This run uses the ASAP7 PDK with modified .lib files. The gates' delay, capacitance and power values were changed, so the results differ from those of the original ASAP7. The other PDK files (.lef, .gds, wire RC) are unchanged.

$ cat src/rtl/i_type_pkg.sv
// Shared types and decode helpers for the OP-IMM decode stage.
package i_type_pkg;

  localparam logic [6:0] OP_IMM = 7'b0010011;

  typedef enum logic [2:0] {
    ADDI      = 3'd0,
    SLLI      = 3'd1,
    SLTI      = 3'd2,
    SLTIU     = 3'd3,
    XORI      = 3'd4,
    SRLI_SRAI = 3'd5,
    ORI       = 3'd6,
    ANDI      = 3'd7
  } funct3_e;

  typedef enum logic {
    EMPTY = 1'b0,
    FULL  = 1'b1
  } slot_e;

  typedef struct packed {
    logic [6:0]  opcode;
    funct3_e     funct3;
    logic [11:0] imm;
    logic [4:0]  rd;
    logic [4:0]  rs1;
    logic        illegal;
  } dec_t;

  // Shifts only allow a zero upper immediate, except SRAI which sets bit 30.
  function automatic logic is_legal_opimm(input logic [31:0] instr);
    logic shamt_ok;
    case (funct3_e'(instr[14:12]))
      SLLI:      shamt_ok = (instr[31:25] == 7'h00);
      SRLI_SRAI: shamt_ok = (instr[31:25] == 7'h00) || (instr[31:25] == 7'h20);
      default:   shamt_ok = 1'b1;
    endcase
    return (instr[6:0] == OP_IMM) && shamt_ok;
  endfunction

  function automatic dec_t decode_instr(input logic [31:0] instr);
    dec_t d;
    d.opcode  = instr[6:0];
    d.funct3  = funct3_e'(instr[14:12]);
    d.imm     = instr[31:20];
    d.rd      = instr[11:7];
    d.rs1     = instr[19:15];
    d.illegal = !is_legal_opimm(instr);
    return d;
  endfunction

endpackage

$ cat src/rtl/i_decode_stage_if.sv
// Instruction input, writeback and ALU-side output bundle of the decode stage.
interface i_decode_stage_if #(
  parameter int XLEN  = 32,
  parameter int CNT_W = 16
);
  logic             in_valid;
  logic             in_ready;
  logic [31:0]      in_instr;
  logic             wb_en;
  logic [4:0]       wb_rd;
  logic [XLEN-1:0]  wb_data;
  logic             out_valid;
  logic             out_ready;
  logic [6:0]       out_opcode;
  logic [2:0]       out_funct3;
  logic [11:0]      out_imm;
  logic [XLEN-1:0]  out_in1;
  logic [4:0]       out_rd;
  logic             out_illegal;
  logic [CNT_W-1:0] illegal_cnt;

  modport master (
    output in_valid, in_instr, wb_en, wb_rd, wb_data, out_ready,
    input  in_ready, out_valid, out_opcode, out_funct3, out_imm, out_in1,
           out_rd, out_illegal, illegal_cnt
  );

  modport slave (
    input  in_valid, in_instr, wb_en, wb_rd, wb_data, out_ready,
    output in_ready, out_valid, out_opcode, out_funct3, out_imm, out_in1,
           out_rd, out_illegal, illegal_cnt
  );
endinterface

$ cat src/rtl/i_regfile.sv
// Architectural register file: one async read, one write port, x0 reads zero.
module i_regfile #(
  parameter int XLEN  = 32,
  parameter int NREGS = 32,
  parameter int AW    = $clog2(NREGS)
) (
  input  logic            clk,
  input  logic            rst_n,
  input  logic            we_i,
  input  logic [AW-1:0]   waddr_i,
  input  logic [XLEN-1:0] wdata_i,
  input  logic [AW-1:0]   raddr_i,
  output logic [XLEN-1:0] rdata_o
);
  logic [XLEN-1:0] regs_q [NREGS];

  // Register array; writes to x0 are dropped.
  always_ff @(posedge clk or negedge rst_n) begin
    if (!rst_n) begin
      for (int i = 0; i < NREGS; i++) begin
        regs_q[i] <= '0;
      end
    end else if (we_i && (waddr_i != '0)) begin
      regs_q[waddr_i] <= wdata_i;
    end
  end

  assign rdata_o = (raddr_i == '0) ? '0 : regs_q[raddr_i];
endmodule

$ cat src/rtl/i_decode_stage.sv
// OP-IMM decode/operand-fetch stage with a one-entry output slot.
// Optional macro I_DECODE_BYPASS_EN forwards same-cycle writebacks into rs1.
module i_decode_stage
  import i_type_pkg::*;
#(
  parameter int XLEN  = 32,
  parameter int NREGS = 32,
  parameter int CNT_W = 16
) (
  input logic              clk,
  input logic              rst_n,
  i_decode_stage_if.slave  bus
);
  slot_e            state_q, state_d;
  dec_t             dec_s;
  logic             accept_s;
  logic [XLEN-1:0]  rf_rdata_s;
  logic [XLEN-1:0]  operand_s;
  logic [6:0]       opcode_q, opcode_d;
  logic [2:0]       funct3_q, funct3_d;
  logic [11:0]      imm_q, imm_d;
  logic [4:0]       rd_q, rd_d;
  logic [XLEN-1:0]  in1_q, in1_d;
  logic             illegal_q, illegal_d;
  logic [CNT_W-1:0] cnt_q, cnt_d;

  assign dec_s        = decode_instr(bus.in_instr);
  assign bus.in_ready = (state_q == EMPTY) || bus.out_ready;
  assign accept_s     = bus.in_valid && bus.in_ready;

  i_regfile #(.XLEN(XLEN), .NREGS(NREGS)) u_regfile (
    .clk     (clk),
    .rst_n   (rst_n),
    .we_i    (bus.wb_en),
    .waddr_i (bus.wb_rd),
    .wdata_i (bus.wb_data),
    .raddr_i (dec_s.rs1),
    .rdata_o (rf_rdata_s)
  );

`ifdef I_DECODE_BYPASS_EN
  logic [4:0] rs1_q, rs1_d;
  logic       hold_hit_s;

  assign operand_s  = (bus.wb_en && (bus.wb_rd == dec_s.rs1) && (dec_s.rs1 != 5'd0))
                      ? bus.wb_data : rf_rdata_s;
  // A stalled slot tracks writebacks to its own source register.
  assign hold_hit_s = (state_q == FULL) && !bus.out_ready && bus.wb_en &&
                      (bus.wb_rd == rs1_q) && (rs1_q != 5'd0);
  assign rs1_d      = accept_s ? dec_s.rs1 : rs1_q;

  // Held source register index for the stall-time bypass.
  always_ff @(posedge clk or negedge rst_n) begin
    if (!rst_n) begin
      rs1_q <= 5'd0;
    end else begin
      rs1_q <= rs1_d;
    end
  end
`else
  assign operand_s = rf_rdata_s;
`endif

  // Slot next-state, payload capture and saturating illegal counter.
  always_comb begin
    state_d   = state_q;
    opcode_d  = opcode_q;
    funct3_d  = funct3_q;
    imm_d     = imm_q;
    rd_d      = rd_q;
    in1_d     = in1_q;
    illegal_d = illegal_q;
    cnt_d     = cnt_q;
    case (state_q)
      EMPTY:   state_d = accept_s ? FULL : EMPTY;
      FULL:    state_d = (bus.out_ready && !accept_s) ? EMPTY : FULL;
      default: state_d = EMPTY;
    endcase
    if (accept_s) begin
      opcode_d  = dec_s.opcode;
      funct3_d  = dec_s.funct3;
      imm_d     = dec_s.imm;
      rd_d      = dec_s.rd;
      in1_d     = operand_s;
      illegal_d = dec_s.illegal;
`ifdef I_DECODE_BYPASS_EN
    end else if (hold_hit_s) begin
      in1_d = bus.wb_data;
`endif
    end else begin
      in1_d = in1_q;
    end
    if (accept_s && dec_s.illegal && (cnt_q != {CNT_W{1'b1}})) begin
      cnt_d = cnt_q + CNT_W'(1);
    end else begin
      cnt_d = cnt_q;
    end
  end

  // Slot state, payload and counter registers.
  always_ff @(posedge clk or negedge rst_n) begin
    if (!rst_n) begin
      state_q   <= EMPTY;
      opcode_q  <= 7'd0;
      funct3_q  <= 3'd0;
      imm_q     <= 12'd0;
      rd_q      <= 5'd0;
      in1_q     <= '0;
      illegal_q <= 1'b0;
      cnt_q     <= '0;
    end else begin
      state_q   <= state_d;
      opcode_q  <= opcode_d;
      funct3_q  <= funct3_d;
      imm_q     <= imm_d;
      rd_q      <= rd_d;
      in1_q     <= in1_d;
      illegal_q <= illegal_d;
      cnt_q     <= cnt_d;
    end
  end

  assign bus.out_valid   = (state_q == FULL);
  assign bus.out_opcode  = opcode_q;
  assign bus.out_funct3  = funct3_q;
  assign bus.out_imm     = imm_q;
  assign bus.out_rd      = rd_q;
  assign bus.out_in1     = in1_q;
  assign bus.out_illegal = illegal_q;
  assign bus.illegal_cnt = cnt_q;
endmodule

$ cat src/flat_wrapper.sv
// flat-port wrapper written by rule: the top's interface ports become plain ports
module i_decode_stage_flat import i_type_pkg::*;
#(
  parameter int XLEN  = 32,
  parameter int NREGS = 32,
  parameter int CNT_W = 16
)
  (clk, rst_n, bus_in_valid, bus_in_instr, bus_wb_en, bus_wb_rd, bus_wb_data, bus_out_ready, bus_in_ready, bus_out_valid, bus_out_opcode, bus_out_funct3, bus_out_imm, bus_out_in1, bus_out_rd, bus_out_illegal, bus_illegal_cnt);
  i_decode_stage_if #(.XLEN(XLEN), .CNT_W(CNT_W)) bus_i ();
  input logic clk;
  input logic rst_n;
  input wire logic [$bits(bus_i.in_valid)-1:0] bus_in_valid;
  input wire logic [$bits(bus_i.in_instr)-1:0] bus_in_instr;
  input wire logic [$bits(bus_i.wb_en)-1:0] bus_wb_en;
  input wire logic [$bits(bus_i.wb_rd)-1:0] bus_wb_rd;
  input wire logic [$bits(bus_i.wb_data)-1:0] bus_wb_data;
  input wire logic [$bits(bus_i.out_ready)-1:0] bus_out_ready;
  output wire logic [$bits(bus_i.in_ready)-1:0] bus_in_ready;
  output wire logic [$bits(bus_i.out_valid)-1:0] bus_out_valid;
  output wire logic [$bits(bus_i.out_opcode)-1:0] bus_out_opcode;
  output wire logic [$bits(bus_i.out_funct3)-1:0] bus_out_funct3;
  output wire logic [$bits(bus_i.out_imm)-1:0] bus_out_imm;
  output wire logic [$bits(bus_i.out_in1)-1:0] bus_out_in1;
  output wire logic [$bits(bus_i.out_rd)-1:0] bus_out_rd;
  output wire logic [$bits(bus_i.out_illegal)-1:0] bus_out_illegal;
  output wire logic [$bits(bus_i.illegal_cnt)-1:0] bus_illegal_cnt;
  assign bus_i.in_valid = bus_in_valid;
  assign bus_i.in_instr = bus_in_instr;
  assign bus_i.wb_en = bus_wb_en;
  assign bus_i.wb_rd = bus_wb_rd;
  assign bus_i.wb_data = bus_wb_data;
  assign bus_i.out_ready = bus_out_ready;
  assign bus_in_ready = bus_i.in_ready;
  assign bus_out_valid = bus_i.out_valid;
  assign bus_out_opcode = bus_i.out_opcode;
  assign bus_out_funct3 = bus_i.out_funct3;
  assign bus_out_imm = bus_i.out_imm;
  assign bus_out_in1 = bus_i.out_in1;
  assign bus_out_rd = bus_i.out_rd;
  assign bus_out_illegal = bus_i.out_illegal;
  assign bus_illegal_cnt = bus_i.illegal_cnt;
  i_decode_stage #(.XLEN(XLEN), .NREGS(NREGS), .CNT_W(CNT_W)) u_core (.clk(clk), .rst_n(rst_n), .bus(bus_i));
endmodule
$ cat config.mk
export PLATFORM = asap7
export DESIGN_NAME = i_decode_stage_flat
export DESIGN_NICKNAME = d
export VERILOG_FILES = /design/src/rtl/i_type_pkg.sv /design/src/rtl/i_decode_stage_if.sv /design/src/rtl/i_regfile.sv /design/src/rtl/i_decode_stage.sv /design/src/flat_wrapper.sv
export SDC_FILE = /design/constraint.sdc
export NUM_CORES = 1
export LEC_CHECK = 0
export ABC_CLOCK_PERIOD_IN_PS = 930
export BUFFER_PORTS_ARGS = -buffer_cell BUFx4_ASAP7_75t_R
export CORE_ASPECT_RATIO = 0.9
export CORE_MARGIN = 1.5
export CORE_UTILIZATION = 64
export CORNER = WC
export CTS_BUF_LIST = BUFx8_ASAP7_75t_R
export CTS_CLUSTER_SIZE = 20
export DETAILED_ROUTE_END_ITERATION = 6
export PLACE_DENSITY = 0.82
export SYNTH_ARGS = -nofsm -noshare
export SYNTH_HDL_FRONTEND = slang
export SYNTH_SLANG_ARGS = --single-unit
export WC_NLDM_LIB_FILES = /design/modified/asap7sc7p5t_AO_RVT_SS_nldm_211120.lib /design/modified/asap7sc7p5t_INVBUF_RVT_SS_nldm_220122.lib /design/modified/asap7sc7p5t_OA_RVT_SS_nldm_211120.lib /design/modified/asap7sc7p5t_SIMPLE_RVT_SS_nldm_211120.lib /design/modified/asap7sc7p5t_SEQ_RVT_SS_nldm_220123.lib
$ cat constraint.sdc
# times in ps, capacitances in fF
create_clock -name clk -period 930 [get_ports clk]
set_input_delay 93 -clock clk [delete_from_list [all_inputs] [get_ports clk]]
set_output_delay 93 -clock clk [all_outputs]
set_load 2 [all_outputs]
$ cat asap7_excerpts/config.mk
# From asap7/config.mk (excerpt)
# A value set with ?= is a default, which the design's own settings replace.
export DONT_USE_CELLS          = *x1p*_ASAP7* *xp*_ASAP7*
export DONT_USE_CELLS          += SDF* ICG*
export MIN_ROUTING_LAYER       ?= M2
export MIN_CLK_ROUTING_LAYER   ?= M4
export MAX_ROUTING_LAYER       ?= M7
$ cat asap7_excerpts/tech.lef
# From asap7/lef/asap7_tech_1x_201209.lef (excerpt)
LAYER M2
  TYPE ROUTING ;
  DIRECTION HORIZONTAL ;
  WIDTH 0.018 ;
  PITCH 0.045 0.036 ;
END M2
LAYER M3
  TYPE ROUTING ;
  DIRECTION VERTICAL ;
  PITCH 0.036 ;
  WIDTH 0.018 ;
END M3
LAYER M4
  TYPE ROUTING ;
  DIRECTION HORIZONTAL ;
  PITCH 0.048 ;
  WIDTH 0.024 ;
END M4
LAYER M5
  TYPE ROUTING ;
  DIRECTION VERTICAL ;
  PITCH 0.048 ;
  WIDTH 0.024 ;
END M5
LAYER M6
  TYPE ROUTING ;
  DIRECTION HORIZONTAL ;
  PITCH 0.064 ;
  WIDTH 0.032 ;
END M6
LAYER M7
  TYPE ROUTING ;
  DIRECTION VERTICAL ;
  PITCH 0.064 ;
  WIDTH 0.032 ;
  TYPE ROUTING ;
  DIRECTION VERTICAL ;
END M7
# From asap7/lef/asap7sc7p5t_28_R_1x_220121a.lef (excerpt)
SITE asap7sc7p5t
  CLASS CORE ;
  SIZE 0.054 BY 0.270 ;
END asap7sc7p5t
$ cat asap7_excerpts/setRC.tcl
# From asap7/setRC.tcl (excerpt)
# kohm/um and fF/um, for estimates until the routed wires are extracted.
set_layer_rc -layer M2 -resistance 4.62311E-02 -capacitance 1.84542E-01
set_layer_rc -layer M3 -resistance 3.63251E-02 -capacitance 1.53955E-01
set_layer_rc -layer M4 -resistance 2.03083E-02 -capacitance 1.89434E-01
set_layer_rc -layer M5 -resistance 1.93005E-02 -capacitance 1.71593E-01
set_layer_rc -layer M6 -resistance 1.18619E-02 -capacitance 1.76146E-01
set_layer_rc -layer M7 -resistance 1.25311E-02 -capacitance 1.47030E-01
set_wire_rc -signal -resistance 3.23151E-02 -capacitance 1.73323E-01
set_wire_rc -clock -resistance 5.13971E-02 -capacitance 1.44549E-01
$ cat asap7_excerpts/modified/cells.lib
/* Modified .lib (not the original ASAP7 values) */
/* An excerpt, not the whole library; the values are the modified ones that the flow read. Cells:
   for some kinds of gate, the type with the most total area after synthesis of the first run. It
   also covers part of the worst setup path after synthesis of the first run. Delay tables are given
   for some arcs of that path, cut to the rows and columns near its slews and loads. Where several
   tables fit an arc's edges, the slowest sets its delay; tables that set no delay on this path are
   left out. Further tables are examples, with their first few index points only. Units and nominal
   conditions, the same in each file, are given once. Other cells, attributes and tables are
   omitted. */
/* /design/modified/asap7sc7p5t_AO_RVT_SS_nldm_211120.lib (modified) */
library (asap7sc7p5t_AO_RVT_SS_nldm_211120) {
  delay_model : table_lookup;
  capacitive_load_unit (1,ff);
  leakage_power_unit : "1pW";
  time_unit : "1ps";
  voltage_unit : "1V";
  nom_voltage : 0.63;
  lu_table_template (delay_template_7x7_x1) {
    variable_1 : input_net_transition;
    variable_2 : total_output_net_capacitance;
  }
  power_lut_template (power_template_7x7_x1) {
    variable_1 : input_transition_time;
    variable_2 : total_output_net_capacitance;
  }
  cell (AO21x1_ASAP7_75t_R) {
    area : 0.08748;
    leakage_power () {
      value : 973.298;
    }
    pin (Y) {
      direction : output;
      function : "(A1 * A2) + (B)";
      timing () {
        related_pin : "A1";
        timing_sense : positive_unate;
        timing_type : combinational;
        cell_rise (delay_template_7x7_x1) {
          index_1 ("5, 10, 20");
          index_2 ("0.72, 1.44, 2.88");
          values ( \
            "39.2486, 47.6005, 62.9878", \
            "41.2571, 49.6139, 64.999", \
            "45.1418, 53.444, 68.8342" \
          );
        }
      }
      internal_power () {
        related_pin : "B";
        when : "(!A1 * !A2)";
        rise_power (power_template_7x7_x1) {
          index_1 ("5, 10");
          index_2 ("0.72, 1.44, 2.88");
          values ( \
            "0.0445864, 0.046049, 0.0471668", \
            "0.0432949, 0.0448141, 0.0460375" \
          );
        }
      }
    }
    pin (A1) {
      direction : input;
      capacitance : 0.401315;
    }
    pin (A2) {
      direction : input;
      capacitance : 0.412037;
    }
    pin (B) {
      direction : input;
      capacitance : 0.41273;
    }
  }
}
/* /design/modified/asap7sc7p5t_INVBUF_RVT_SS_nldm_220122.lib (modified) */
library (asap7sc7p5t_INVBUF_RVT_SS_nldm_211120) {
  lu_table_template (delay_template_7x7_x1) {
    variable_1 : input_net_transition;
    variable_2 : total_output_net_capacitance;
  }
  power_lut_template (power_template_7x7_x1) {
    variable_1 : input_transition_time;
    variable_2 : total_output_net_capacitance;
  }
  cell (BUFx12f_ASAP7_75t_R) {
    area : 0.26244;
    pin (Y) {
      direction : output;
      function : "A";
      timing () {
        related_pin : "A";
        timing_sense : positive_unate;
        timing_type : combinational;
        cell_rise (delay_template_7x7_x1) {
          index_1 ("20, 40, 80");
          index_2 ("5.76, 11.52, 23.04");
          values ( \
            "36.248, 41.609, 51.1446", \
            "45.1415, 50.552, 60.0276", \
            "57.6948, 63.2665, 73.0188" \
          );
        }
      }
    }
    pin (A) {
      direction : input;
      capacitance : 1.87118;
    }
  }
  cell (BUFx2_ASAP7_75t_R) {
    area : 0.0729;
    leakage_power () {
      value : 2300.8;
    }
    pin (Y) {
      direction : output;
      function : "A";
      internal_power () {
        related_pin : "A";
        rise_power (power_template_7x7_x1) {
          index_1 ("5, 10");
          index_2 ("1.44, 2.88, 5.76");
          values ( \
            "0.0862684, 0.0901977, 0.0932728", \
            "0.0850758, 0.0888735, 0.0919813" \
          );
        }
      }
    }
    pin (A) {
      direction : input;
      capacitance : 0.43559;
    }
  }
  cell (INVx1_ASAP7_75t_R) {
    area : 0.04374;
    leakage_power () {
      value : 466.724;
    }
    pin (Y) {
      direction : output;
      function : "!A";
      timing () {
        related_pin : "A";
        timing_sense : negative_unate;
        timing_type : combinational;
        cell_rise (delay_template_7x7_x1) {
          index_1 ("5, 10, 20");
          index_2 ("0.72, 1.44");
          values ( \
            "16.3944, 24.1284", \
            "19.3141, 27.1014", \
            "25.0965, 33.0475" \
          );
        }
      }
    }
    pin (A) {
      direction : input;
      capacitance : 0.601917;
    }
  }
}
/* /design/modified/asap7sc7p5t_OA_RVT_SS_nldm_211120.lib (modified) */
library (asap7sc7p5t_OA_RVT_SS_nldm_211120) {
  lu_table_template (delay_template_7x7_x1) {
    variable_1 : input_net_transition;
    variable_2 : total_output_net_capacitance;
  }
  cell (OA211x2_ASAP7_75t_R) {
    area : 0.11664;
    leakage_power () {
      value : 2693.66;
    }
    pin (Y) {
      direction : output;
      function : "(A1 * B * C) + (A2 * B * C)";
      timing () {
        related_pin : "A1";
        timing_sense : positive_unate;
        timing_type : combinational;
        cell_rise (delay_template_7x7_x1) {
          index_1 ("5, 10, 20");
          index_2 ("1.44, 2.88, 5.76");
          values ( \
            "59.0209, 69.1991, 86.2366", \
            "61.1854, 71.3386, 88.3968", \
            "65.805, 75.9879, 93.0162" \
          );
        }
      }
    }
    pin (A1) {
      direction : input;
      capacitance : 0.470619;
    }
    pin (A2) {
      direction : input;
      capacitance : 0.500659;
    }
    pin (B) {
      direction : input;
      capacitance : 0.37954;
    }
    pin (C) {
      direction : input;
      capacitance : 0.390162;
    }
  }
}
/* /design/modified/asap7sc7p5t_SIMPLE_RVT_SS_nldm_211120.lib (modified) */
library (asap7sc7p5t_SIMPLE_RVT_SS_nldm_211120) {
  lu_table_template (delay_template_7x7_x1) {
    variable_1 : input_net_transition;
    variable_2 : total_output_net_capacitance;
  }
  cell (AND2x2_ASAP7_75t_R) {
    area : 0.08748;
    leakage_power () {
      value : 2461.72;
    }
    pin (Y) {
      direction : output;
      function : "(A * B)";
      timing () {
        related_pin : "A";
        timing_sense : positive_unate;
        timing_type : combinational;
        cell_rise (delay_template_7x7_x1) {
          index_1 ("5, 10, 20");
          index_2 ("1.44, 2.88, 5.76");
          values ( \
            "34.2812, 41.155, 53.2618", \
            "36.0088, 42.8791, 54.9944", \
            "39.1823, 46.0313, 58.1428" \
          );
        }
      }
    }
    pin (A) {
      direction : input;
      capacitance : 0.451971;
    }
    pin (B) {
      direction : input;
      capacitance : 0.495292;
    }
  }
  cell (NAND2x1_ASAP7_75t_R) {
    area : 0.08748;
    leakage_power () {
      value : 1101.49;
    }
    pin (Y) {
      direction : output;
      function : "(!A) + (!B)";
      timing () {
        related_pin : "A";
        timing_sense : negative_unate;
        timing_type : combinational;
        cell_rise (delay_template_7x7_x1) {
          index_1 ("5, 10, 20");
          index_2 ("0.72, 1.44");
          values ( \
            "21.5876, 28.4327", \
            "23.9588, 30.8627", \
            "29.0607, 35.9227" \
          );
        }
      }
    }
    pin (A) {
      direction : input;
      capacitance : 0.712172;
    }
    pin (B) {
      direction : input;
      capacitance : 0.711822;
    }
  }
  cell (NOR2x1_ASAP7_75t_R) {
    area : 0.08748;
    leakage_power () {
      value : 1460.73;
    }
    pin (Y) {
      direction : output;
      function : "(!A * !B)";
    }
    pin (A) {
      direction : input;
      capacitance : 0.968411;
    }
    pin (B) {
      direction : input;
      capacitance : 0.984324;
    }
  }
  cell (NOR3x1_ASAP7_75t_R) {
    area : 0.16038;
    pin (Y) {
      direction : output;
      function : "(!A * !B * !C)";
      timing () {
        related_pin : "B";
        timing_sense : negative_unate;
        timing_type : combinational;
        cell_rise (delay_template_7x7_x1) {
          index_1 ("20, 40, 80, 160");
          index_2 ("0.72, 1.44");
          values ( \
            "22.2362, 27.2683", \
            "26.1777, 32.0391", \
            "30.5845, 37.9037", \
            "34.5467, 44.2145" \
          );
        }
      }
    }
    pin (A) {
      direction : input;
      capacitance : 1.27375;
    }
    pin (B) {
      direction : input;
      capacitance : 1.23471;
    }
    pin (C) {
      direction : input;
      capacitance : 1.18824;
    }
  }
  cell (OR3x1_ASAP7_75t_R) {
    area : 0.08748;
    leakage_power () {
      value : 901.305;
    }
    pin (Y) {
      direction : output;
      function : "(A) + (B) + (C)";
    }
    pin (A) {
      direction : input;
      capacitance : 0.527212;
    }
    pin (B) {
      direction : input;
      capacitance : 0.490467;
    }
    pin (C) {
      direction : input;
      capacitance : 0.490967;
    }
  }
  cell (OR3x2_ASAP7_75t_R) {
    area : 0.10206;
    pin (Y) {
      direction : output;
      function : "(A) + (B) + (C)";
      timing () {
        related_pin : "A";
        timing_sense : positive_unate;
        timing_type : combinational;
        cell_rise (delay_template_7x7_x1) {
          index_1 ("20, 40, 80");
          index_2 ("2.88, 5.76");
          values ( \
            "55.8828, 72.3417", \
            "67.1829, 83.6021", \
            "82.7485, 99.4575" \
          );
        }
      }
    }
    pin (A) {
      direction : input;
      capacitance : 0.52775;
    }
    pin (B) {
      direction : input;
      capacitance : 0.48841;
    }
    pin (C) {
      direction : input;
      capacitance : 0.516764;
    }
  }
  cell (TIEHIx1_ASAP7_75t_R) {
    area : 0.04374;
    leakage_power () {
      value : 1.35422;
    }
    pin (H) {
      direction : output;
      function : "1";
    }
  }
  cell (XNOR2x1_ASAP7_75t_R) {
    area : 0.17496;
    pin (Y) {
      direction : output;
      function : "(A * B) + (!A * !B)";
      timing () {
        related_pin : "B";
        timing_sense : positive_unate;
        timing_type : combinational;
        when : "A";
        cell_rise (delay_template_7x7_x1) {
          index_1 ("20, 40");
          index_2 ("0.72, 1.44");
          values ( \
            "50.4052, 55.5635", \
            "58.0606, 63.1628" \
          );
        }
      }
    }
    pin (A) {
      direction : input;
      capacitance : 1.00303;
    }
    pin (B) {
      direction : input;
      capacitance : 1.00938;
    }
  }
  cell (XNOR2x2_ASAP7_75t_R) {
    area : 0.16038;
    leakage_power () {
      value : 2099.17;
    }
    pin (Y) {
      direction : output;
      function : "(A * B) + (!A * !B)";
    }
    pin (A) {
      direction : input;
      capacitance : 0.649578;
    }
    pin (B) {
      direction : input;
      capacitance : 0.61833;
    }
  }
}
/* /design/modified/asap7sc7p5t_SEQ_RVT_SS_nldm_220123.lib (modified) */
library (asap7sc7p5t_SEQ_RVT_SS_nldm_220123) {
  lu_table_template (delay_template_7x7) {
    variable_1 : input_net_transition;
    variable_2 : total_output_net_capacitance;
  }
  power_lut_template (passive_power_template_7x1) {
    variable_1 : input_transition_time;
  }
  cell (DFFASRHQNx1_ASAP7_75t_R) {
    area : 0.37908;
    leakage_power () {
      value : 2402.63;
    }
    pin (QN) {
      direction : output;
      function : "IQN";
      timing () {
        related_pin : "CLK";
        timing_sense : non_unate;
        timing_type : rising_edge;
        cell_fall (delay_template_7x7) {
          index_1 ("5, 10");
          index_2 ("1.44, 2.88, 5.76");
          values ( \
            "96.8743, 112.206, 134.4", \
            "98.8757, 114.21, 136.389" \
          );
        }
      }
    }
    pin (CLK) {
      direction : input;
      capacitance : 0.442662;
      internal_power () {
        when : "(!D * !RESETN * !SETN * !QN)";
        rise_power (passive_power_template_7x1) {
          index_1 ("5, 10");
          values ( \
            "0.199532, 0.198054" \
          );
        }
      }
    }
    pin (D) {
      direction : input;
      capacitance : 0.538367;
    }
    pin (RESETN) {
      direction : input;
      capacitance : 0.718106;
    }
    pin (SETN) {
      direction : input;
      capacitance : 1.04694;
    }
    ff (IQN,IQNN) {
      clear : "!SETN";
      clocked_on : "CLK";
      next_state : "!D";
      preset : "!RESETN";
    }
  }
}
(results with the modified .lib)
---- Yosys cells after proc, flatten, opt, wreduce, memory -nomap -nowiden ----
Index checks and enable logic that the tools add are counted.
Widths: inputs -> output; s select.
storage, ports and cells
  word-level logic and storage cells ...... 77
  register bits ........................... 1101
  input bits .............................. 74
  output and inout port bits .............. 78
cells by class
  $add $sub $neg .......................... 1
  bitwise gates (word level) .............. 3
  equality and inequality tests ........... 5
  mux-type cells .......................... 11
  magnitude comparators ................... 3
  reduce and logical (&&, ||, !) cells .... 14
operator list
  cell                   count
  $bwmux 1024            1
  $bmux 32 s5            1
  $demux 32 s5           1
  $mux 32                4
  $add 16x1->16 const B  1
  $ne 16x16->1 const B   1
  $ge 6x6->1 const B     2
  $not 5->6              2
  $eq 7x5->1 const B     1
  $eq 7x6->1 const B     1
  $logic_and 1x1->1      7
  $logic_not 7->1        1
  $lt 6x1->1 const B     1
  $logic_not 5->1        1
  $reduce_bool 5->1      1
  $pmux 1 s2             2
  $eq 3x1->1 const B     1
  $eq 3x3->1 const B     1
  $logic_not 1->1        2
  $logic_or 1x1->1       2
  $mux 1                 2
  $not 1->1              1

---- Longest topological paths before layout ----
Gate-level depths: netlist of the first run.
  depth in word-level cells ............... 7
  mapped depth ............................ 10

---- By module ----
Synthesis of the first run repeated with hierarchy kept, for this count alone.
unflattened totals
  cells, all modules ...................... 6595
  area total of the unflattened synthesis .. 878.999 um^2
modules (own cells, without submodules)
  module          times used  cells an instance  area an instance (um^2)  seq. area each (um^2)
  i_regfile       1           6179               823.406                  376.047
  i_decode_stage  1           416                55.594                   29.189

---- Least setup slack after synthesis of the first run ----
No wires, ideal clock.
  path type ............................... register to register
  start point ............................. reg u_core.cnt_q[1] (netlist: u_core.bus.illegal_cnt[1])
  end point ............................... reg u_core.cnt_q[8] (netlist: u_core.bus.illegal_cnt[8])
  data required time ...................... 882.6 ps
  stages on the path, launching flop included .. 8
  arrival time ............................ 714.5 ps
  slack ................................... 168.1 ps
  path buffers ............................ 1
  cell sequence ........................... DFFASRHQNx1 OR5x2 OR4x2 NOR3x1 OR3x2 BUFx12f OR2x2 XNOR2x1
between the ends
  cells in the longest elaborated chain, start to end .. 2
  elaborated cells between the ends (all ways) .. 3
RTL lines
  item                                                                   RTL line               text
  start: declaration                                                     i_decode_stage.sv:25   logic [CNT_W-1:0] cnt_q, cnt_d;
  start signal: assignment                                               i_decode_stage.sv:119  cnt_q <= cnt_d;
  parallel branches: the longest is 2 deep, another holds $add 16x1->16  -
Several ways; the timed one is not identified.
A chain may end at the register's enable or synchronous reset.

---- Worst setup path after layout of the first run ----
  start point ............................. reg u_core.cnt_q[1] (netlist: u_core.bus.illegal_cnt[1])
  end point ............................... reg u_core.cnt_q[11] (netlist: u_core.bus.illegal_cnt[11])
The elaborated chain is that of the path after synthesis.

---- Use of the excerpt's cells after synthesis of the first run ----
instances and area
  cell                           count  total area (um^2)
  DFFASRHQNx1                    1069   405.237
  BUFx2                          1568   114.307
  AO21x1                         1243   108.738
  NOR2x1                         1016   88.880
  OA211x2                        261    30.443
  AND2x2                         260    22.745
  NAND2x1                        239    20.908
  INVx1                          334    14.609
  OR3x1                          101    8.835
  XNOR2x2                        7      1.123
  XNOR2x1                        6      1.050
  BUFx12f                        1      0.262
  NOR3x1                         1      0.160
  OR3x2                          1      0.102
  TIEHIx1                        1      0.044
  types not in the excerpt (19)  405    49.791
  total                          6513   867.233

---- Cell delays on the worst setup path before layout of the first run ----
No wires, ideal clock.
launch
  path type ............................... register to register
  clock arrival at the launching flip-flop .. 0.0 ps
arcs
  cell         arc        edge in and out  input transition (ps)  load (fF)  arc delay (ps)
  DFFASRHQNx1  CLK to QN  rise to fall     0.0                    3.62       115.9
  OR5x2        B to Y     fall to fall     72.4                   3.03       174.0
  OR4x2        D to Y     fall to fall     72.6                   3.99       160.0
  NOR3x1       B to Y     fall to rise     72.0                   0.53       27.8
  OR3x2        A to Y     rise to rise     34.7                   4.19       71.6
  BUFx12f      A to Y     rise to rise     61.6                   5.82       52.0
  OR2x2        B to Y     rise to rise     21.9                   1.91       57.3
  XNOR2x1      B to Y     rise to rise     37.5                   0.54       55.8
end of the path
  arrival time ............................ 714.5 ps
  data required time ...................... 882.6 ps
  slack ................................... 168.1 ps

(results with the modified .lib)
==> results of run 1 <==
[worst min path at each step]
| stage | start | end | slack (ps) | cells after the start |
|---|---|---|---|---|
| final | bus_in_instr[14] | u_core.bus.out_funct3[2] | 14 | 4 |
| after CTS | bus_in_instr[26] | u_core.bus.out_imm[6] | 1 | 4 |
| after global routing | bus_in_instr[14] | u_core.bus.out_funct3[2] | 0.09 | 4 |
| after detailed placement | u_core.bus.illegal_cnt[15] | u_core.bus.illegal_cnt[15] | 111 | 1 |
| after global placement | u_core.bus.illegal_cnt[15] | u_core.bus.illegal_cnt[15] | 111 | 1 |
| after floorplan | rst_n | u_core.bus.illegal_cnt[0] | 62 | 0 |
[final cells by class]
cell class                      count  share of cell area (%)
Sequential cell                  1069                    45.8
Multi-Input combinational cell   3531                    37.5
Tie cell                         1069                    5.29
Timing Repair Buffer              395                    4.68
Clock buffer                      180                    3.56
Inverter                          335                    1.68
Tap cell                          321                    1.06
Clock inverter                     68                   0.358
[worst reg2reg max path, stage delays in order, from the launching register on]
cell and delay [ps]:
DFFASRHQNx1_ASAP7_75t_R 131, OR5x2_ASAP7_75t_R 182, OR4x2_ASAP7_75t_R 167, NOR3x1_ASAP7_75t_R 30
OR3x2_ASAP7_75t_R 102, OR5x2_ASAP7_75t_R 116, XNOR2x2_ASAP7_75t_R 89
[where the power goes]
part | total [µW] | switching, µW | leakage, µW | internal (µW)
logic | 650 | 340 | 3.96 | 306
registers | 1430 | 188 | 1.65 | 1240
clock network | 714 | 385 | 0.744 | 328
total | 2800 | 914 | 6.36 | 1880
[layout by cell type (no fill, tap or decap), drive strengths merged, types with 34 or more instances in the layout]
master	netlist	layout
AOI22	58	58
INV	335	403
OAI21	56	56
OA211	261	261
NAND2	239	239
OR3	102	102
NOR2	1016	1016
AO221	58	58
AND3	74	74
DFFASRHQN	1069	1069
TIEHI	1	1069
OR2	34	34
AO21	1243	1243
AND2	260	260
BUF	1577	575
[flip-flops by register name (all words and copies together) (netlist names)]
name	cells
u_core.bus.out_rd	5
u_core.bus.out_valid	1
u_core.bus.out_illegal	1
u_core.bus.out_in1	32
u_core.bus.out_opcode	7
u_core.bus.illegal_cnt	16
u_core.u_regfile.regs_q	992
u_core.bus.out_funct3	3
u_core.bus.out_imm	12
[logic make-up (layout without fill, tap and decap cells)]
group                     after synthesis  count (layout)  synth area share (%)
buffers and inverters                1912             978                  15.0
AOI/OAI and AO/OA                    1769            1769                  20.3
and+or+nand+nor                      1749            1749                  17.7
DFF                                  1069            1069                  46.7
xor gates and xnor gates               13              13                 0.251
other                                   1            1069               0.00504
[metrics by stage]
step	area, µm²	hold slack, ps
CTS	884	0.996
detailed placement	843	111
global route	884	0.0913
global placement	843	111
floorplan	914	62.5
finish	884	14.4
[metal layers]
layer	vias to the layer above	track usage (%)	wire length [µm]
M1	19300	-	-
M2	31100	35.3	5880
M3	5804	30.3	9770
M4	567	4.85	3870
M5	15	3.19	619
M6	0	0	22
M7	-	0	0
==> results_tabular.tex, run 1 <==
\begin{tabular}{lr}
\hline
Metric & Value \\
\hline
\multicolumn{2}{l}{\textbf{Final layout}} \\
\quad Area growth from synthesis to layout & 1.96\% \\
\quad Proportion of layout cells with a drive suffix above 1 & 18.0\% \\
\quad Number of fillers in the final layout & 6,430 \\
\quad Net count reported at finish & 6,619 \\
\quad Combined flip-flop and latch cell area & 405 µm² \\
\quad Combined area of the multi-input logic cells & 332 µm² \\
\quad End-of-flow core utilization & 66.0\% \\
\quad Count of antenna diodes in the layout & 0 \\
\quad Non-Filler Instances & 6,968 \\
\multicolumn{2}{l}{\textbf{Drt}} \\
\quad Total vias in the final route & 56,800 \\
\quad Ratio of routed vias to standard cells & 8.15 \\
\quad Antenna-violating nets left & 0 \\
\quad Count of unresolved DRC violations after routing & 0 \\
\quad Detailed Route WL & 20.2 mm \\
\quad First-pass DRT Iterations & 5 \\
\quad Drt initial violations & 1,957 \\
\quad Drt wl/cell & 2.89 µm \\
\multicolumn{2}{l}{\textbf{Clock network}} \\
\quad Number of buffers between clock root and the deepest sink & 3 \\
\quad Sinks on Clock Net & 1,069 \\
\quad TritonCTS clock tree & built \\
\quad Post-CTS setup repair buffer count & 0 \\
\quad Root Buffer Master & BUFx8\_ASAP7\_75t\_R \\
\quad Later-pin clock latency in the skew report & 220 ps \\
\quad CTS buffer count & 144 \\
\quad Hold buffer count at cts & 82 \\
\quad H-Tree Depth & 4 \\
\quad Clock slew at the register clock pins of the worst setup and hold paths & 29 ps \\
\multicolumn{2}{l}{\textbf{Placed design}} \\
\quad Number of buffers added on ports & 151 \\
\quad Hpwl dp & 12.1 mm \\
\quad Pre-CTS WS & 112 ps \\
\quad Number of placed instances with taps included & 6,634 \\
\quad Routability-driven placement congestion ratio & 0.595 \\
\multicolumn{2}{l}{\textbf{Worst setup path}} \\
\quad Reg2Reg Setup Slack & 104 ps \\
\quad Required time worst endpoint & 1137 ps \\
\quad CP max FO & 15 \\
\quad Worst path bufs/invs & 0 \\
\quad Data arrival time of the critical path & 1033 ps \\
\quad Reg2Reg Depth & 6 \\
\quad Endpoint of the most critical setup path & u\_core.bus.illegal\_cnt[11] \\
\quad Highest cell delay on the worst timing path & 182 ps \\
\quad Worst setup path startpoint & u\_core.bus.illegal\_cnt[1] \\
\quad Cell breakdown of the critical path & OR5x2, OR4x2, NOR3x1, OR3x2, OR5x2, XNOR2x2 \\
\quad Cell with the largest stage delay on the worst path & OR5x2\_ASAP7\_75t\_R \\
\quad Startpoint of the most critical register-to-register path & u\_core.bus.illegal\_cnt[1] \\
\quad Crit. path cell count & 6 \\
\quad Endpoint of the most critical register-to-register path & u\_core.bus.illegal\_cnt[11] \\
\quad Crit-path most repeated cell & OR5x2\_ASAP7\_75t\_R \\
\quad Kind of end point of the critical path & flip-flop \\
\quad CP Launch Type & flip-flop \\
\quad Crit Path Class & flip-flop to flip-flop \\
\quad Cell family contributing the most delay on the critical path & simple AND/OR/NAND/NOR gates \\
\multicolumn{2}{l}{\textbf{Floorplanning}} \\
\quad Core region area & 0.00134 mm² \\
\quad Die Span X & 41.8 µm \\
\quad Effective utilization at floorplan & 64.7\% \\
\quad Number of I/O pins & 152 \\
\quad Core Rows & 128 \\
\quad Die Y-Extent & 37.9 µm \\
\quad Die Outline Area & 0.00159 mm² \\
\multicolumn{2}{l}{\textbf{GRT}} \\
\quad Wire length of the first global-routing pass & 29.7 mm \\
\quad Sum of overflow across all layers after global routing & 0 \\
\quad Largest net degree at the start of global routing & 70 \\
\quad Vias in the first global route & 50,000 \\
\quad Global Route Usage Sum & 14.9\% \\
\multicolumn{2}{l}{\textbf{Timing}} \\
\quad Summed negative setup slack over all endpoints & 0 ps \\
\quad Unrepaired setup endpoints after global routing & no \\
\quad Tightest slew margin relative to the limit & 12.4\% \\
\quad Final critical-path required period & 826 ps \\
\quad Final max-slew violation count & 0 \\
\quad Slack of the critical path & 104 ps \\
\quad Peak clock frequency supported by timing & 1210 MHz \\
\quad Final clock period utilization by the worst path & 88.8\% \\
\quad Final-report setup violation count & 0 \\
\quad Largest clock skew in the final design & 15.5 ps \\
\quad Slew of the pin with the lowest slew margin & 280 ps \\
\quad Endpoints failing hold & 0 \\
\multicolumn{2}{l}{\textbf{Min path}} \\
\quad Worst min-delay path category & input port to flip-flop \\
\multicolumn{2}{l}{\textbf{Power}} \\
\quad Cell leakage power & 6.36 µW \\
\quad Largest voltage drop on the vdd net & 1.30 mV \\
\quad Overall power after layout & 2800 µW \\
\quad P per Cell Area & 3160 mW/mm² \\
\multicolumn{2}{l}{\textbf{Synthesis}} \\
\quad Number of standard cells after synthesis & 6,513 \\
\quad Yosys warning count & 1 \\
\quad Seq/Total Area, Yosys & 46.7\% \\
\quad Number of different library cells in the post-synthesis netlist & 34 \\
\quad Largest area contributor in the netlist & DFFASRHQNx1\_ASAP7\_75t\_R \\
\quad Library cell with the highest instance count after synthesis & BUFx2\_ASAP7\_75t\_R \\
\quad Ranking of synthesized cells by instance count & 1,568 x BUFx2\_ASAP7\_75t\_R, 1,243 x AO21x1\_ASAP7\_75t\_R, 1,069 x DFFASRHQNx1\_ASAP7\_75t\_R \\
\quad Share of the synthesized area in the top cell type & 46.7\% \\
\quad Average footprint of a synthesized cell & 0.133 µm² \\
\quad Top\_reg\_cell synth & DFFASRHQNx1\_ASAP7\_75t\_R \\
\quad Post-Synthesis Cell Area & 867 µm² \\
\quad Synth top area cells & DFFASRHQNx1\_ASAP7\_75t\_R 47\%, BUFx2\_ASAP7\_75t\_R 13\%, AO21x1\_ASAP7\_75t\_R 13\%, NOR2x1\_ASAP7\_75t\_R 10\%, OA211x2\_ASAP7\_75t\_R 3.5\% \\
\quad Flip-flop and latch count after synthesis & 1,069 \\
\quad Async set-or-reset flop fraction in the synthesized netlist & 100\% \\
\multicolumn{2}{l}{\textbf{Run}} \\
\quad Total of max-cap violations & 0 \\
\multicolumn{2}{l}{\textbf{Outcome}} \\
\quad Status & finished clean \\
\hline
\end{tabular}
(Power assumes the default switching activity.)
==> run 2, diff against run 1 <==
- CORE_UTILIZATION: 64 -> 35
- PLACE_DENSITY: 0.82 -> 0.5
(results with the modified .lib)
==> run 2 against run 1 <==
  * Flip-flop and latch count did not move
  * Global-route usage fell by 5.0 points
  * Utilization fell by 30 points
  * Sequential share of layout area fell by 0.73 points
  * Clock skew fell by 1.0 ps
  * Via count rose by 2.0%
  * Combinational power rose by 0.8%
  * Die area rose by 76%
  * Clock-buffer cell count rose by 8
  * Cell count rose by 4.2%
  * Worst hold slack improved by 7.7 ps
  * Worst setup slack got worse by 3.7 ps
==> results_tabular.tex, run 2 (same netlist as run 1, synthesis figures left out) <==
\begin{tabular}{lr}
\hline
Metric & Value \\
\hline
\multicolumn{2}{l}{\textbf{Final layout}} \\
\quad Area growth from synthesis to layout & 3.62\% \\
\quad Proportion of layout cells with a drive suffix above 1 & 18.9\% \\
\quad Number of fillers in the final layout & 11,800 \\
\quad Most frequent standard cell in the layout excluding fill and tap cells & AO21x1\_ASAP7\_75t\_R \\
\quad Number of flip-flops in the largest register & 992 \\
\quad End-of-flow core utilization & 36.5\% \\
\quad Post-route cell area & 899 µm² \\
\quad Top library cells by usage in the layout, fill and taps aside & 1,243 x AO21x1\_ASAP7\_75t\_R, 1,069 x DFFASRHQNx1\_ASAP7\_75t\_R, 1,069 x TIEHIx1\_ASAP7\_75t\_R, 1,016 x NOR2x1\_ASAP7\_75t\_R, 398 x INVx1\_ASAP7\_75t\_R \\
\quad Biggest register & u\_core.u\_regfile.regs\_q \\
\quad Count of antenna diodes in the layout & 0 \\
\quad Net count reported at finish & 6,717 \\
\multicolumn{2}{l}{\textbf{Worst setup path}} \\
\quad CP Launch Type & flip-flop \\
\quad Startpoint of the most critical register-to-register path & u\_core.bus.illegal\_cnt[1] \\
\quad Required time worst endpoint & 1156 ps \\
\quad Data arrival time of the critical path & 1056 ps \\
\quad Crit Path Class & flip-flop to flip-flop \\
\quad Reg2Reg Setup Slack & 100 ps \\
\quad Endpoint of the most critical register-to-register path & u\_core.bus.illegal\_cnt[11] \\
\quad CP max FO & 15 \\
\quad Kind of end point of the critical path & flip-flop \\
\quad Worst setup path startpoint & u\_core.bus.illegal\_cnt[1] \\
\quad Reg2Reg Depth & 6 \\
\multicolumn{2}{l}{\textbf{Power}} \\
\quad Largest voltage drop on the vdd net & 0.855 mV \\
\quad Switching Power & 924 µW \\
\quad Clock network fraction of design power & 26.3\% \\
\quad Reg power frac & 50.5\% \\
\quad Cell leakage power & 6.58 µW \\
\quad Combinational share of power & 23.2\% \\
\quad P per Cell Area & 3140 mW/mm² \\
\quad Internal power & 1890 µW \\
\quad Sw Share & 32.7\% \\
\multicolumn{2}{l}{\textbf{GRT}} \\
\quad Largest net degree at the start of global routing & 59 \\
\quad Wire length of the first global-routing pass & 33.6 mm \\
\quad Vias in the first global route & 48,200 \\
\quad Sum of overflow across all layers after global routing & 0 \\
\quad Global Route Usage Sum & 9.95\% \\
\multicolumn{2}{l}{\textbf{Timing}} \\
\quad Tightest slew margin relative to the limit & 5.54\% \\
\quad Final critical-path required period & 830 ps \\
\quad Final-report setup violation count & 0 \\
\quad Worst hold slack & 22.2 ps \\
\quad Endpoints failing hold & 0 \\
\quad Summed negative setup slack over all endpoints & 0 ps \\
\quad Peak clock frequency supported by timing & 1210 MHz \\
\quad Final max-slew violation count & 0 \\
\quad Final clock period utilization by the worst path & 89.2\% \\
\quad Unrepaired setup endpoints after global routing & no \\
\quad Slew of the pin with the lowest slew margin & 302 ps \\
\quad Slack of the critical path & 100 ps \\
\quad Largest clock skew in the final design & 14.5 ps \\
\multicolumn{2}{l}{\textbf{Drt}} \\
\quad Drt wl/cell & 3.30 µm \\
\quad Detailed Route WL & 24.0 mm \\
\quad Drt initial violations & 1,785 \\
\quad Ratio of routed vias to standard cells & 7.98 \\
\quad Antenna-violating nets left & 0 \\
\quad First-pass DRT Iterations & 4 \\
\quad Total vias in the final route & 57,900 \\
\quad Count of unresolved DRC violations after routing & 0 \\
\multicolumn{2}{l}{\textbf{Clock network}} \\
\quad Number of buffers between clock root and the deepest sink & 4 \\
\quad Later-pin clock latency in the skew report & 242 ps \\
\quad Sinks on Clock Net & 1,069 \\
\quad TritonCTS clock tree & built \\
\quad Clock slew at the register clock pins of the worst setup and hold paths & 28 ps \\
\quad Post-CTS setup repair buffer count & 0 \\
\quad H-Tree Depth & 4 \\
\quad Root Buffer Master & BUFx8\_ASAP7\_75t\_R \\
\quad CTS buffer count & 162 \\
\multicolumn{2}{l}{\textbf{Floorplanning}} \\
\quad Core region area & 0.00246 mm² \\
\quad Number of I/O pins & 152 \\
\quad Die Y-Extent & 50.2 µm \\
\quad Die Span X & 55.5 µm \\
\quad Die Outline Area & 0.00279 mm² \\
\quad Core Rows & 174 \\
\quad Effective utilization at floorplan & 35.2\% \\
\multicolumn{2}{l}{\textbf{Placed design}} \\
\quad Hpwl dp & 14.1 mm \\
\quad Post-DP Area & 852 µm² \\
\quad Pre-CTS WS & 103 ps \\
\quad Routability-driven placement congestion ratio & 0.557 \\
\quad Number of buffers added on ports & 151 \\
\multicolumn{2}{l}{\textbf{Outcome}} \\
\quad Status & finished clean \\
\multicolumn{2}{l}{\textbf{Min path}} \\
\quad Cell depth of the worst hold path & 4 \\
\quad Worst min-delay path category & input port to flip-flop \\
\quad Worst Min Path Start & bus\_wb\_rd[1] \\
\quad Destination of the worst hold path & u\_core.u\_regfile.regs\_q[848] \\
\multicolumn{2}{l}{\textbf{Run}} \\
\quad Total of max-cap violations & 0 \\
\hline
\end{tabular}
## run 2: changes by cell type in the layout (fill, tap and decap cells not counted), moves of 2 or more
cell,previous run,this run
BUFx2_ASAP7_75t_R,85,134
INVx4_ASAP7_75t_R,2,0
INVx2_ASAP7_75t_R,7,4
INVx1_ASAP7_75t_R,389,398
BUFx3_ASAP7_75t_R,67,85
BUFx6f_ASAP7_75t_R,91,104
BUFx8_ASAP7_75t_R,181,189
## run 2: worst max-delay path by stage
stage and endpoint:
3_3_place_gp u_core.bus.out_in1[8], 2_1_floorplan u_core.bus.illegal_cnt[8], 3_5_place_dp u_core.bus.out_in1[8], 6_report u_core.bus.illegal_cnt[11]
4_1_cts u_core.bus.illegal_cnt[11], 5_1_grt u_core.bus.illegal_cnt[11]
## run 2: area by class of cell
cell class | instances | area (µm²) | area share [%]
Clock buffer | 188 | 32.9 | 3.66
Timing Repair Buffer | 475 | 48.4 | 5.39
Inverter | 335 | 14.8 | 1.65
Tie cell | 1069 | 46.8 | 5.20
Sequential cell | 1069 | 405 | 45.1
Multi-Input combinational cell | 3531 | 332 | 36.9
Tap cell | 524 | 15.3 | 1.70
Clock inverter | 72 | 3.21 | 0.357
## run 2: repair_timing
item                                    in CTS  in global routing
endpoints found under the hold margin     1282                  0
endpoints found under the setup margin       0                  0
hold buffers                               135                  0
## run 2: worst max-delay path: stages, from the launching register on
cell and delay (ps):
DFFASRHQNx1_ASAP7_75t_R 132, OR5x2_ASAP7_75t_R 182, OR4x2_ASAP7_75t_R 166, NOR3x1_ASAP7_75t_R 29, OR3x2_ASAP7_75t_R 103, OR5x2_ASAP7_75t_R 117, XNOR2x2_ASAP7_75t_R 89
## run 2: metrics by stage
stage	power [µW]	instances
detailed placement	2090	6866
finish	2820	7263
floorplan	2110	7581
global route	2940	7263
global placement	2080	6864
CTS	2830	7261
## run 2: power by group through the flow
stage / Sequential, µW / Combinational (µW) / Clock [µW]
finish: 1430 / 655 / 742
global route: 1440 / 701 / 796
CTS: 1430 / 653 / 753
detailed placement: 1440 / 642 / 0
global placement: 1450 / 637 / 0
floorplan: 1420 / 690 / 0
## run 2: layer usage
metal | GRT usage (%) | routed length (µm) | vias to the layer above
M7 | 0 | 0 | -
M6 | 0 | 0 | 0
M5 | 1.75 | 592 | 0
M4 | 2.01 | 2290 | 337
M3 | 19.1 | 11100 | 3576
M2 | 26.0 | 10000 | 34500
M1 | - | - | 19500
==> run 3, diff against run 2 <==
- REMOVE_ABC_BUFFERS: unset -> 1
(results with the modified .lib)
==> run 3 against run 2 <==
  * Global-route usage down 0.35 points
  * Sequential power about the same
  * Via count down 0.94%
  * Largest power group unchanged
==> results_tabular.tex, run 3 (same netlist as run 1, synthesis figures left out) <==
\begin{tabular}{lr}
\hline
Metric & Value \\
\hline
\multicolumn{2}{l}{\textbf{Timing}} \\
\quad Tightest slew margin relative to the limit & 15.6\% \\
\quad Final-report setup violation count & 0 \\
\quad Final clock period utilization by the worst path & 90.1\% \\
\quad Unrepaired setup endpoints after global routing & no \\
\quad Peak clock frequency supported by timing & 1190 MHz \\
\quad Final max-slew violation count & 0 \\
\quad Final critical-path required period & 838 ps \\
\quad Largest clock skew in the final design & 19.6 ps \\
\quad Endpoints failing hold & 0 \\
\quad Slew of the pin with the lowest slew margin & 270 ps \\
\quad Slack of the critical path & 91.7 ps \\
\multicolumn{2}{l}{\textbf{Clock network}} \\
\quad Number of buffers between clock root and the deepest sink & 4 \\
\quad Clock slew at the register clock pins of the worst setup and hold paths & 27 ps \\
\quad CTS buffer count & 166 \\
\quad Later-pin clock latency in the skew report & 244 ps \\
\quad Hold buffer count at cts & 141 \\
\quad Sinks on Clock Net & 1,069 \\
\quad Post-CTS setup repair buffer count & 0 \\
\quad H-Tree Depth & 4 \\
\quad Root Buffer Master & BUFx8\_ASAP7\_75t\_R \\
\quad TritonCTS clock tree & built \\
\multicolumn{2}{l}{\textbf{Worst setup path}} \\
\quad Crit-path most repeated cell & OR5x2\_ASAP7\_75t\_R \\
\quad Endpoint of the most critical register-to-register path & u\_core.bus.illegal\_cnt[4] \\
\quad Cell with the largest stage delay on the worst path & OR5x2\_ASAP7\_75t\_R \\
\quad Highest cell delay on the worst timing path & 182 ps \\
\quad Cell breakdown of the critical path & OR5x2, OR4x2, NOR3x1, OR3x2, OR5x2, XNOR2x2 \\
\quad Worst setup path startpoint & u\_core.bus.illegal\_cnt[1] \\
\quad Data arrival time of the critical path & 1068 ps \\
\quad Kind of end point of the critical path & flip-flop \\
\quad Startpoint of the most critical register-to-register path & u\_core.bus.illegal\_cnt[1] \\
\quad CP max FO & 15 \\
\quad Reg2Reg Setup Slack & 92 ps \\
\quad Reg2Reg Depth & 6 \\
\quad CP Launch Type & flip-flop \\
\quad Required time worst endpoint & 1160 ps \\
\quad Crit Path Class & flip-flop to flip-flop \\
\multicolumn{2}{l}{\textbf{Final layout}} \\
\quad Top library cells by usage in the layout, fill and taps aside & 1,243 x AO21x1\_ASAP7\_75t\_R, 1,069 x DFFASRHQNx1\_ASAP7\_75t\_R, 1,069 x TIEHIx1\_ASAP7\_75t\_R, 1,016 x NOR2x1\_ASAP7\_75t\_R, 392 x INVx1\_ASAP7\_75t\_R \\
\quad Biggest register & u\_core.u\_regfile.regs\_q \\
\quad Most frequent standard cell in the layout excluding fill and tap cells & AO21x1\_ASAP7\_75t\_R \\
\quad Area growth from synthesis to layout & 3.88\% \\
\quad Number of fillers in the final layout & 11,800 \\
\quad Number of flip-flops in the largest register & 992 \\
\quad Net count reported at finish & 6,730 \\
\quad Combined area of the multi-input logic cells & 332 µm² \\
\quad Combined flip-flop and latch cell area & 405 µm² \\
\quad Proportion of layout cells with a drive suffix above 1 & 19.2\% \\
\quad Count of antenna diodes in the layout & 0 \\
\multicolumn{2}{l}{\textbf{Min path}} \\
\quad Worst min-delay path category & input port to flip-flop \\
\quad Worst Min Path Start & bus\_wb\_data[31] \\
\quad Cell depth of the worst hold path & 3 \\
\quad Destination of the worst hold path & u\_core.u\_regfile.regs\_q[671] \\
\multicolumn{2}{l}{\textbf{GRT}} \\
\quad Sum of overflow across all layers after global routing & 0 \\
\quad Largest net degree at the start of global routing & 60 \\
\quad Global Route Usage Sum & 9.61\% \\
\quad Wire length of the first global-routing pass & 32.8 mm \\
\quad Vias in the first global route & 48,900 \\
\multicolumn{2}{l}{\textbf{Drt}} \\
\quad Drt initial violations & 1,523 \\
\quad Detailed Route WL & 23.1 mm \\
\quad Antenna-violating nets left & 0 \\
\quad Ratio of routed vias to standard cells & 7.88 \\
\quad M4 routed WL & 2.35 mm \\
\quad Wire length the detailed router placed on M2 & 9.79 mm \\
\quad Drt wl/cell & 3.17 µm \\
\quad Total vias in the final route & 57,400 \\
\quad First-pass DRT Iterations & 4 \\
\quad Count of unresolved DRC violations after routing & 0 \\
\quad Detail Route M3 WL & 10.5 mm \\
\multicolumn{2}{l}{\textbf{Floorplanning}} \\
\quad Core Rows & 174 \\
\quad Die Outline Area & 0.00279 mm² \\
\quad Die Y-Extent & 50.2 µm \\
\quad Die Span X & 55.5 µm \\
\quad Core region area & 0.00246 mm² \\
\quad Number of I/O pins & 152 \\
\quad Effective utilization at floorplan & 35.2\% \\
\multicolumn{2}{l}{\textbf{Power}} \\
\quad Largest voltage drop on the vdd net & 0.967 mV \\
\quad Overall power after layout & 2840 µW \\
\quad P per Cell Area & 3150 mW/mm² \\
\quad Cell leakage power & 6.59 µW \\
\multicolumn{2}{l}{\textbf{Placed design}} \\
\quad Hpwl dp & 13.5 mm \\
\quad Pre-CTS WS & 103 ps \\
\quad Number of buffers added on ports & 151 \\
\quad Routability-driven placement congestion ratio & 0.556 \\
\multicolumn{2}{l}{\textbf{Outcome}} \\
\quad Status & finished clean \\
\multicolumn{2}{l}{\textbf{Run}} \\
\quad Total of max-cap violations & 0 \\
\hline
\end{tabular}
run 3: changes by cell type in the layout (fill, tap and decap cells not counted):
cell                delta
BUFx2_ASAP7_75t_R      +9
BUFx3_ASAP7_75t_R      +3
BUFx4f_ASAP7_75t_R     -1
BUFx6f_ASAP7_75t_R     -2
BUFx8_ASAP7_75t_R     +10
INVx1_ASAP7_75t_R      -6
INVx2_ASAP7_75t_R      +3
INVx4_ASAP7_75t_R      +1
run 3: power breakdown:
group,switching [µW],internal [µW],leakage (µW)
Clock,404,360,0.816
Sequential,182,1240,1.65
Combinational,339,308,4.12
Total,924,1910,6.59
run 3: per-stage QoR:
stage,area [µm²],TNS (ps),cells,hold slack [ps],utilization (%)
after floorplan,799,-34074,6004,62.5,-
after global placement,852,0,6868,114,34.6
after detailed placement,852,0,6868,114,34.6
after CTS,901,0,7277,0.0428,36.6
after global routing,901,0,7280,1.43,36.6
final,901,0,7280,23.6,36.6
run 3: layer usage:
metal | global-route usage (%) | share of wire (%) | up-vias
M2 | 25.4 | 42 | 34000
M5 | 1.32 | 1.8 | 0
M4 | 2.24 | 10 | 332
M7 | 0 | 0 | -
M3 | 18.2 | 46 | 3516
M1 | - | - | 19500
M6 | 0 | 0 | 0
run 3: cell type report:
cell class              instances  area share (%)
tie cells                    1069            5.19
repair buffers                484            5.43
well taps                     524            1.70
flip-flops and latches       1069            45.0
clock inverters                70           0.356
inverters                     335            1.65
multi-input cells            3531            36.9
clock buffers                 198            3.85
run 3: how the worst max path moves through the flow:
stage                                       endpoint  slack [ps]
after global placement    u_core.bus.illegal_cnt[14]         106
after CTS                  u_core.bus.illegal_cnt[4]          95
final                      u_core.bus.illegal_cnt[4]          92
after floorplan               u_core.bus.out_in1[13]       -1207
after detailed placement   u_core.bus.illegal_cnt[4]         103
after global routing       u_core.bus.illegal_cnt[4]          75
run 3: critical path, delay by kind of cell (launching register included):
family                    cells  cell delay, ps
xor gates and xnor gates      1              90
DFF                           1             132
and+or+nand+nor               5             601
